<file path="src/rtl/piso_serializer.sv">
// Parallel-in/serial-out transmitter. Words are loaded through a valid/ready handshake
// and leave one bit per enabled clock. A new word can be loaded on the last bit, so there is no gap.
`timescale 1ns/1ps
module piso_serializer #(
  parameter int unsigned WIDTH     = 4,
  parameter bit          MSB_FIRST = 1'b1,
  parameter bit          IDLE_LVL  = 1'b0
) (
  input  logic             clk_i,
  input  logic             rst_i,
  input  logic [WIDTH-1:0] din_i,
  input  logic             load_valid_i,
  output logic             load_ready_o,
  input  logic             shift_en_i,
  output logic             dout_o,
  output logic             dout_valid_o,
  output logic             dout_last_o
);

  localparam int unsigned      CntW    = $clog2(WIDTH);
  localparam logic [CntW-1:0]  LastCnt = CntW'(WIDTH - 1);

  typedef enum logic {StIdle, StShift} state_e;

  state_e           state_q, state_d;
  logic [WIDTH-1:0] shreg_q, shreg_d;
  logic [CntW-1:0]  cnt_q, cnt_d;
  logic             is_last;
  logic             load_fire;

  // Outputs come from registers only; load_ready alone also looks at shift_en.
  always_comb begin
    dout_valid_o = (state_q == StShift);
    is_last      = dout_valid_o && (cnt_q == LastCnt);
    dout_last_o  = is_last;
    if (dout_valid_o) begin
      dout_o = MSB_FIRST ? shreg_q[WIDTH-1] : shreg_q[0];
    end else begin
      dout_o = IDLE_LVL;
    end
    load_ready_o = (state_q == StIdle) || (is_last && shift_en_i);
    load_fire    = load_valid_i && load_ready_o;
  end

  always_comb begin
    state_d = state_q;
    shreg_d = shreg_q;
    cnt_d   = cnt_q;
    if (load_fire) begin
      shreg_d = din_i;
      cnt_d   = '0;
      state_d = StShift;
    end else if (state_q == StShift && shift_en_i) begin
      if (cnt_q == LastCnt) begin
        state_d = StIdle;
      end else begin
        shreg_d = MSB_FIRST ? (shreg_q << 1) : (shreg_q >> 1);
        cnt_d   = cnt_q + 1'b1;
      end
    end
  end

  always_ff @(posedge clk_i or posedge rst_i) begin
    if (rst_i) begin
      state_q <= StIdle;
      shreg_q <= '0;
      cnt_q   <= '0;
    end else begin
      state_q <= state_d;
      shreg_q <= shreg_d;
      cnt_q   <= cnt_d;
    end
  end

endmodule

</file>
<file path="config.mk">
export PLATFORM = ihp-sg13g2
export DESIGN_NAME = piso_serializer
export DESIGN_NICKNAME = d
export VERILOG_FILES = /design/src/rtl/piso_serializer.sv
export SDC_FILE = /design/constraint.sdc
export NUM_CORES = 1
export LEC_CHECK = 0
export ABC_AREA = 1
export BUFFER_PORTS_ARGS = -buffer_cell sg13g2_buf_2
export CORE_AREA = 30 30 93 96
export DETAILED_ROUTE_END_ITERATION = 6
export DIE_AREA = 0 0 123 126
export PLACE_DENSITY_LB_ADDON = 0.12
export SYNTH_ARGS = -nofsm -noshare
export SYNTH_HDL_FRONTEND = slang
export SYNTH_SLANG_ARGS = --single-unit
</file>
<file path="constraint.sdc">
create_clock -name clk_i -period 1.4 [get_ports clk_i]
set_clock_uncertainty 0.2 [all_clocks]
set_input_delay 0.28 -clock clk_i [delete_from_list [all_inputs] [get_ports clk_i]]
set_output_delay 0.28 -clock clk_i [all_outputs]
set_load 0.02 [all_outputs]
</file>
==> results of run 1 <==
[tightest hold or removal path: stages]
cell and delay [ps]:
buf_2 60, nand2_1 40, nand2_1 40
[metal layers]
layer / share of wire / vias to the layer above / routed length, um
Metal5: 0 / - / 0
Metal4: 0 / 0 / 0
Metal3: 0.44 / 0 / 651
Metal2: 0.56 / 139 / 816
Metal1: - / 190 / -
[path summary, 6_finish.rpt]
path	from	end	slack, ps
min in group asynchronous	rst_i	cnt_q[1]$_DFFE_PP0P_	280
worst min register to register	shreg_q[0]$_DFFE_PP0P_	shreg_q[0]$_DFFE_PP0P_	100
worst min-delay path	din_i[0]	shreg_q[0]$_DFFE_PP0P_	90
max in group asynchronous	rst_i	shreg_q[2]$_DFFE_PP0P_	690
worst max-delay path	cnt_q[0]$_DFFE_PP0P_	load_ready_o	220
worst max register to register	cnt_q[0]$_DFFE_PP0P_	shreg_q[0]$_DFFE_PP0P_	310
[power by group through the flow]
stage	Sequential (mW)	Clock [mW]	Combinational (mW)
after detailed placement	0.446	0	0.251
after floorplan	0.441	0	0.162
after global routing	0.451	0.109	0.286
after global placement	0.447	0	0.253
after CTS	0.443	0.0995	0.252
final	0.440	0.0951	0.245
[flip-flops by register name (all words and copies together) (netlist names)]
name	cells
cnt_q	2
dout_valid_o	1
shreg_q	4
[stage by stage]
| stage | power, mW | area, um2 | setup slack [ps] |
|---|---|---|---|
| floorplan | 0.603 | 679 | 371 |
| global placement | 0.700 | 786 | 201 |
| detailed placement | 0.696 | 786 | 198 |
| CTS | 0.794 | 818 | 200 |
| global route | 0.846 | 818 | 135 |
| finish | 0.780 | 818 | 222 |
[cell families after synthesis]
| group | count (synthesis) |
|---|---|
| AOI/OAI and AO/OA | 2 |
| buffers and inverters | 8 |
| DFF | 7 |
| and+or+nand+nor | 33 |
[synth_stat cells]
library cell	count
a21oi_1	2
dfrbpq_1	7
inv_1	6
inv_2	2
nand2_1	17
nand2_2	4
nand3_1	8
nor2_1	3
nor2b_1	1
[final cells by class]
| cell class | instances | area, um2 |
|---|---|---|
| Multi-Input combinational cell | 35 | 288 |
| Clock inverter | 1 | 5.44 |
| Sequential cell | 7 | 343 |
| Clock buffer | 3 | 27.2 |
| Timing Repair Buffer | 12 | 107 |
| Inverter | 8 | 47.2 |
| Fill cell | 305 | 3190 |
==> results.json, run 1 <==
{
  "status": "complete, no violations",
  "rows": 17,
  "period_share": 0.842,
  "synthToLayoutAreaGrowth_pct": 20.6,
  "fin_crit_ps": 1180,
  "nWellTaps": 0,
  "syn_area_um2": 679,
  "core_area_um2": 4010,
  "mostFrequentLayoutCell": "nand2_1",
  "worst_slew_pin_slew_ps": 197,
  "drt_wl_total_um": 1470,
  "grt_use_metal3": 0.0212,
  "synthMuxAreaShare": 0,
  "metal4_usage": 0,
  "crit_type": "reg2out",
  "synthTopCellsByArea": "dfrbpq_1 (51%), nand2_1 (18%), nand3_1 (11%)",
  "first_global_vias": 365,
  "die_h_um": 126,
  "final_cells": 66,
  "setup_violations": 0,
  "clock_latency_ps": 150,
  "synth_compound_area_frac": 0.0267,
  "path_delay_family": "flip-flops",
  "io_pins": 12,
  "dieArea_um2": 15500,
  "cts_sinks": 7,
  "intPower_mw": 0.540,
  "rsz0062_at_grt": "no",
  "ctsHoldBuffers": 0,
  "drv_cap": 0,
  "cp_num_buf_inv": 1,
  "grt-busiest-layer": "Metal2",
  "cp_data_required_time_ps": 920,
  "synth_comb_area_leader": "simple AND/OR/NAND/NOR gates",
  "hpwlAfterDp_um": 1210,
  "synthCells": 50,
  "clkSlewWorstSetupHoldPaths_ps": 50,
  "synth_seq_area_share": 0.505,
  "drt-initial-drc-count": 9,
  "powerDensity_nw_per_um2": 954,
  "io_buffers": 11,
  "via_per_inst": 4.98,
  "switching_share": 0.308,
  "crit_cells": 3,
  "fmax_mhz": 849,
  "drt-pass1-iter-count": 2,
  "place_inst": 62,
  "synth_top_cell_area_share": 0.505,
  "ys_seq_elements": 7,
  "clockBufferDepth": 2,
  "post_drt_wl_per_cell_um": 22.2,
  "synthDistinctLibCells": 9,
  "synth_area_leader_cell": "dfrbpq_1",
  "arrival_ps": 700,
  "drcViolationCount": 0,
  "grt_pass1_wl_um": 2280,
  "drv_fanout": 0,
  "hold_viol": 0,
  "start_util": 0.169,
  "holdCritPathClass": "in2reg",
  "mostFrequentLayoutCells": "nand2_1 (17), buf_2 (14), nand3_1 (8)",
  "antenna_found_initial": 0,
  "irDropWorstVdd_mv": 4.13,
  "cts_tree": "built",
  "h-tree-depth": 1,
  "avgSynthCellArea_um2": 13.6,
  "drive_gt1_frac": 0.303,
  "drtAntennaViolNets": 0,
  "path_max_fanout": 6,
  "post-route-util": 0.204,
  "reg2reg_depth": 7,
  "synthXorXnorAreaFrac": 0,
  "start_kind": "register",
  "synthSimpleGateAreaFrac": 0.398,
  "gp_congestion": 0.483,
  "track_usage": 0.0148,
  "antenna_cells": 0,
  "gr-total-overflow": 0,
  "grt_max_degree": 9,
  "post-cts-setup-buffer-count": 0,
  "fin_tns_setup_ps": 0,
  "slew_viol_final": 0,
  "die_w_um": 123,
  "yosysWarnings": 1,
  "seqPwrFrac": 0.564,
  "clkPwrFrac": 0.122,
  "p_sw_mw": 0.240,
  "max_slew_margin": 0.922,
  "whs_path_depth": 3,
  "cp-end-kind": "primary output",
  "numCtsBuffers": 3,
  "vias": 329,
  "gr-usage-metal2": 0.0403,
  "p_leak_nw": 199,
  "cp_slowest_cell": "dfrbpq_1",
  "comb_power_share": 0.314,
  "crit_path_cell_trace": "nand3_1 -> nand2_2 -> buf_2",
  "fin_nets": 75,
  "syn_nets": 58,
  "critPathMaxStageDelay_ps": 230,
  "cts-root-buf": "buf_2",
  "ctsResizeCount": 0,
  "fin_hold_ws_ps": 89.7
}
Power figures use the tool's default switching activity.
==> run 2: changes to the inputs <==
ABC_AREA = 0   (was 1)
clock period = 1.05 ns   (was 1.4 ns; I/O delays follow)
==> results.json, run 2 <==
{
  "io_pins": 12,
  "drcViolationCount": 0,
  "post_drt_wl_per_cell_um": 23.7,
  "cts-root-buf": "buf_2",
  "first_global_vias": 321,
  "max_slew_margin": 0.919,
  "slew_viol_final": 0,
  "gr-total-overflow": 0,
  "track_usage": 0.0136,
  "avgSynthCellArea_um2": 19.4,
  "drv_fanout": 0,
  "synth_area_leader_cell": "dfrbpq_1",
  "hpwlAfterDp_um": 1130,
  "core_area_um2": 4010,
  "dr_wl_metal4_um": 0,
  "drt-initial-drc-count": 7,
  "fin_hold_ws_ps": 47.0,
  "grt_pass1_wl_um": 2130,
  "cts_tree": "built",
  "rsz0062_at_grt": "yes",
  "start_util": 0.164,
  "place_ws_ps": -58.0,
  "drt_wl_total_um": 1400,
  "status": "complete, but fails checks",
  "fin_crit_ps": 1060,
  "gp_congestion": 0.477,
  "mostFrequentLayoutCells": "buf_2 (12), mux2_1 (7), buf_1 (7)",
  "irDropWorstVdd_mv": 7.34,
  "fin_tns_setup_ps": -9.75,
  "wl_metal2_um": 778,
  "die_w_um": 123,
  "powerDensity_nw_per_um2": 1360,
  "fmax_mhz": 944,
  "grt_max_degree": 8,
  "holdCritPathClass": "in2reg",
  "setup_violations": 1,
  "clock_latency_ps": 150,
  "ctsHoldBuffers": 0,
  "h-tree-depth": 1,
  "start_kind": "register",
  "power_mw": 1.29,
  "mostFrequentLayoutCell": "buf_2",
  "antenna_cells": 0,
  "synth_ff_type": "dfrbpq_1",
  "fin_nets": 68,
  "drt-pass1-iter-count": 2,
  "synthToLayoutAreaGrowth_pct": 43.8,
  "cts_sinks": 7,
  "via_per_inst": 4.73,
  "synthDistinctLibCells": 14,
  "numCtsBuffers": 3,
  "synth_seq_area_share": 0.521,
  "failed_checks": "setup timing",
  "vias": 279,
  "drv_cap": 0,
  "setup_slack_ps": -9.75,
  "p_leak_nw": 196,
  "synth_common_cells": "dfrbpq_1 (7), mux2_1 (7), inv_1 (4)",
  "drtAntennaViolNets": 0,
  "io_buffers": 11,
  "antenna_found_initial": 0,
  "largest_register_ffs": 4,
  "die_h_um": 126,
  "arrival_ps": 650,
  "worst_slew_pin_slew_ps": 203,
  "drive_gt1_frac": 0.390,
  "synth_top_cell_area_share": 0.521,
  "clkSlewWorstSetupHoldPaths_ps": 50,
  "synthTopCellsByArea": "dfrbpq_1 (52%), mux2_1 (19%), inv_1 (3.3%)",
  "syn_area_um2": 659,
  "wl_metal3_um": 618,
  "clockBufferDepth": 2,
  "rows": 17,
  "cp_data_required_time_ps": 640,
  "cp-end-kind": "primary output",
  "top_register": "shreg_q",
  "syn_nets": 42,
  "period_share": 1.01,
  "nWellTaps": 0,
  "yosysWarnings": 1,
  "ys_seq_elements": 7,
  "path_max_fanout": 4,
  "dieArea_um2": 15500,
  "hold_viol": 0,
  "crit_type": "reg2out",
  "synthCells": 34
}
## run 2: logic make-up (layout without fill, tap and decap cells)
| kind of cell | count (synthesis) | after routing | synth area share |
|---|---|---|---|
| flip-flops | 7 | 7 | 0.521 |
| AO/OA/AOI/OAI | 3 | 3 | 0.0550 |
| XOR/XNOR | 2 | 2 | 0.0441 |
| AND/OR/NAND/NOR | 11 | 11 | 0.154 |
| buffers and inverters | 4 | 29 | 0.0331 |
| multiplexers | 7 | 7 | 0.193 |
## run 2: layout make-up
type / count / area, um2
timing repair buffer: 21 / 250
multi-input combinational: 23 / 294
fill: 285 / 3060
clock buffer: 3 / 27.2
clock inverter: 1 / 5.44
sequential: 7 / 348
inverter: 4 / 21.8
## run 2: metal layers
layer | share of wire | vias up | GRT usage
Metal4 | 0 | 0 | 0
Metal5 | 0 | - | 0
Metal1 | - | 169 | -
Metal3 | 0.44 | 0 | 0.0252
Metal2 | 0.56 | 110 | 0.0296
## run 2: metrics by stage
step,instances,util,cell area (um2)
6_report,59,0.236,947
5_1_grt,59,0.236,947
4_1_cts,57,0.225,902
3_5_place_dp,50,0.199,798
3_3_place_gp,50,0.199,798
2_1_floorplan,34,-,660
## run 2: where the power goes
| group | switching, mW | internal, mW |
|---|---|---|
| Combinational | 0.205 | 0.377 |
| Sequential | 0.0529 | 0.531 |
| Clock | 0.0620 | 0.0593 |
| Total | 0.320 | 0.967 |
## run 2: final timing paths
path	from	end	slack [ps]	cells after the start
min reg2reg	shreg_q[0]$_DFFE_PP0P_	shreg_q[0]$_DFFE_PP0P_	190	2
max reg2reg	cnt_q[0]$_DFFE_PP0P_	shreg_q[2]$_DFFE_PP0P_	40	4
max in group asynchronous	rst_i	shreg_q[3]$_DFFE_PP0P_	400	2
min in group asynchronous	rst_i	cnt_q[0]$_DFFE_PP0P_	220	2
max	cnt_q[0]$_DFFE_PP0P_	dout_last_o	-10	3
min	din_i[1]	shreg_q[1]$_DFFE_PP0P_	50	2
## run 2: critical path, stage by stage, from the launching register on
cell	delay (ps)
dfrbpq_2	210
buf_8	80
and3_1	130
buf_8	80
## run 2: repair_timing
item,CTS,global route
resized for setup,6,3
setup endpoints to repair,2,3
setup buffers,3,2
pin swaps,1,2
==> run 3: changes to the inputs <==
SETUP_SLACK_MARGIN = 0.2   (was default)
==> results.json, run 3 (same netlist as run 2, synthesis figures left out) <==
{
  "r2r_slack_ps": 10,
  "fin_crit_ps": 1060,
  "reg2reg_from": "dout_valid_o$_DFFE_PP0P_",
  "die_w_um": 123,
  "grt_max_degree": 8,
  "h-tree-depth": 1,
  "max_slew_margin": 0.922,
  "clockBufferDepth": 2,
  "die_h_um": 126,
  "rr_endpoint": "shreg_q[3]$_DFFE_PP0P_",
  "dieArea_um2": 15500,
  "cts_tree": "built",
  "cp_slowest_cell": "dfrbpq_2",
  "start_util": 0.164,
  "crit_path_cell_trace": "buf_8 -> and3_1 -> buf_8",
  "drv_fanout": 0,
  "nWellTaps": 0,
  "rows": 17,
  "reg2reg_depth": 5,
  "track_usage": 0.0148,
  "min_from": "din_i[1]",
  "min_to": "shreg_q[1]$_DFFE_PP0P_",
  "holdCritPathClass": "in2reg",
  "fin_nets": 69,
  "mostFrequentLayoutCells": "buf_2 (11), mux2_1 (7), buf_1 (7)",
  "grt_use_metal3": 0.0252,
  "place_inst": 49,
  "drv_cap": 0,
  "drt-initial-drc-count": 10,
  "io_pins": 12,
  "slew_viol_final": 0,
  "core_area_um2": 4010,
  "clock_latency_ps": 150,
  "setup_violations": 1,
  "mostFrequentLayoutCell": "buf_2",
  "post_drt_wl_per_cell_um": 24.9,
  "grt-busiest-layer": "Metal2",
  "cp_data_required_time_ps": 640,
  "drcViolationCount": 0,
  "cts_sinks": 7,
  "hpwlAfterDp_um": 1130,
  "start_kind": "register",
  "path_common_cell": "buf_8",
  "status": "complete, but fails checks",
  "comb_power_share": 0.478,
  "path_max_fanout": 6,
  "hold_viol": 0,
  "seqPwrFrac": 0.430,
  "p_sw_mw": 0.336,
  "irDropWorstVdd_mv": 4.70,
  "critPathMaxStageDelay_ps": 200,
  "gp_congestion": 0.477,
  "largest_register_ffs": 4,
  "antenna_found_initial": 0,
  "whs_path_depth": 2,
  "cts-root-buf": "buf_2",
  "arrival_ps": 650,
  "numCtsBuffers": 3,
  "crit_type": "reg2out",
  "p_leak_nw": 194,
  "ctsHoldBuffers": 0,
  "io_buffers": 11,
  "powerDensity_nw_per_um2": 1330,
  "first_global_vias": 324,
  "switching_share": 0.249,
  "vias": 299,
  "place_area_um2": 798,
  "antenna_cells": 0,
  "via_per_inst": 4.98,
  "final_cells": 60,
  "power_mw": 1.35,
  "gr-usage-metal2": 0.0350,
  "drtAntennaViolNets": 0,
  "rsz0062_at_grt": "yes",
  "synthToLayoutAreaGrowth_pct": 53.4,
  "gr-total-overflow": 0,
  "clkPwrFrac": 0.093,
  "setup_slack_ps": -9.12,
  "drive_gt1_frac": 0.417,
  "fmax_mhz": 944,
  "worst_slew_pin_slew_ps": 196,
  "top_register": "shreg_q",
  "clkSlewWorstSetupHoldPaths_ps": 50,
  "grt_pass1_wl_um": 2290,
  "intPower_mw": 1.01,
  "period_share": 1.01,
  "drt_wl_total_um": 1490,
  "failed_checks": "setup timing",
  "cp-end-kind": "primary output",
  "drt-pass1-iter-count": 2,
  "finalInstanceArea_um2": 1010,
  "metal4_usage": 0
}
## run 3: cell count changes in the layout (fill, tap and decap cells not counted)
| cell | delta |
|---|---|
| nand2_2 | +1 |
| buf_8 | +1 |
| buf_16 | +1 |
| nand2_1 | -1 |
| buf_2 | -1 |
## run 3: worst max path at each step
stage	slack, ps	end	from
after floorplan	50	shreg_q[2]$_DFFE_PP0P_	dout_valid_o$_DFFE_PP0P_
after global placement	-30	shreg_q[1]$_DFFE_PP0P_	shift_en_i
after detailed placement	-30	shreg_q[3]$_DFFE_PP0P_	shift_en_i
after CTS	-10	dout_last_o	dout_valid_o$_DFFE_PP0P_
after global routing	-40	load_ready_o	cnt_q[0]$_DFFE_PP0P_
final	-9	dout_last_o	dout_valid_o$_DFFE_PP0P_
## run 3: metal layers
layer / wire length (um) / vias up
Metal5: 0 / -
Metal4: 0 / 0
Metal1: - / 176
Metal2: 844 / 123
Metal3: 648 / 0
## run 3: cell type report
| cell class | instances | area [um2] |
|---|---|---|
| timing repair buffer | 22 | 310 |
| sequential | 7 | 348 |
| inverter | 4 | 21.8 |
| fill | 284 | 3000 |
| multi-input combinational | 23 | 298 |
| clock inverter | 1 | 5.44 |
| clock buffer | 3 | 27.2 |
## run 3: timing repair
item | 4_1_cts | 5_1_grt
setup endpoints to repair | 8 | 10
setup buffers | 5 | 2
gates resized for setup | 6 | 6
pin swaps | 0 | 3
endpoints found under the hold margin | 0 | 0
## run 3: worst max-delay path, delay by kind of cell (launching register included)
| kind | cells | cell delay, ps |
|---|---|---|
| AND/OR/NAND/NOR | 1 | 130 |
| buffers and inverters | 2 | 170 |
| flip-flops | 1 | 200 |
## run 3: power groups by stage
stage	Clock [mW]	Sequential, mW	Combinational [mW]
2_1_floorplan	0	0.595	0.277
3_3_place_gp	0	0.596	0.415
3_5_place_dp	0	0.593	0.409
4_1_cts	0.132	0.579	0.566
5_1_grt	0.142	0.591	0.692
6_report	0.125	0.578	0.644
## run 3: metrics by stage
stage | hold WS (ps) | util | TNS, ps | setup WS (ps)
after floorplan | 114 | - | 0 | 52.0
after global placement | 175 | 0.199 | -87.0 | -31.2
after detailed placement | 178 | 0.199 | -76.4 | -25.9
after CTS | 38.7 | 0.234 | -13.4 | -13.4
after global routing | 29.1 | 0.252 | -176 | -44.4
final | 43.8 | 0.252 | -9.12 | -9.12
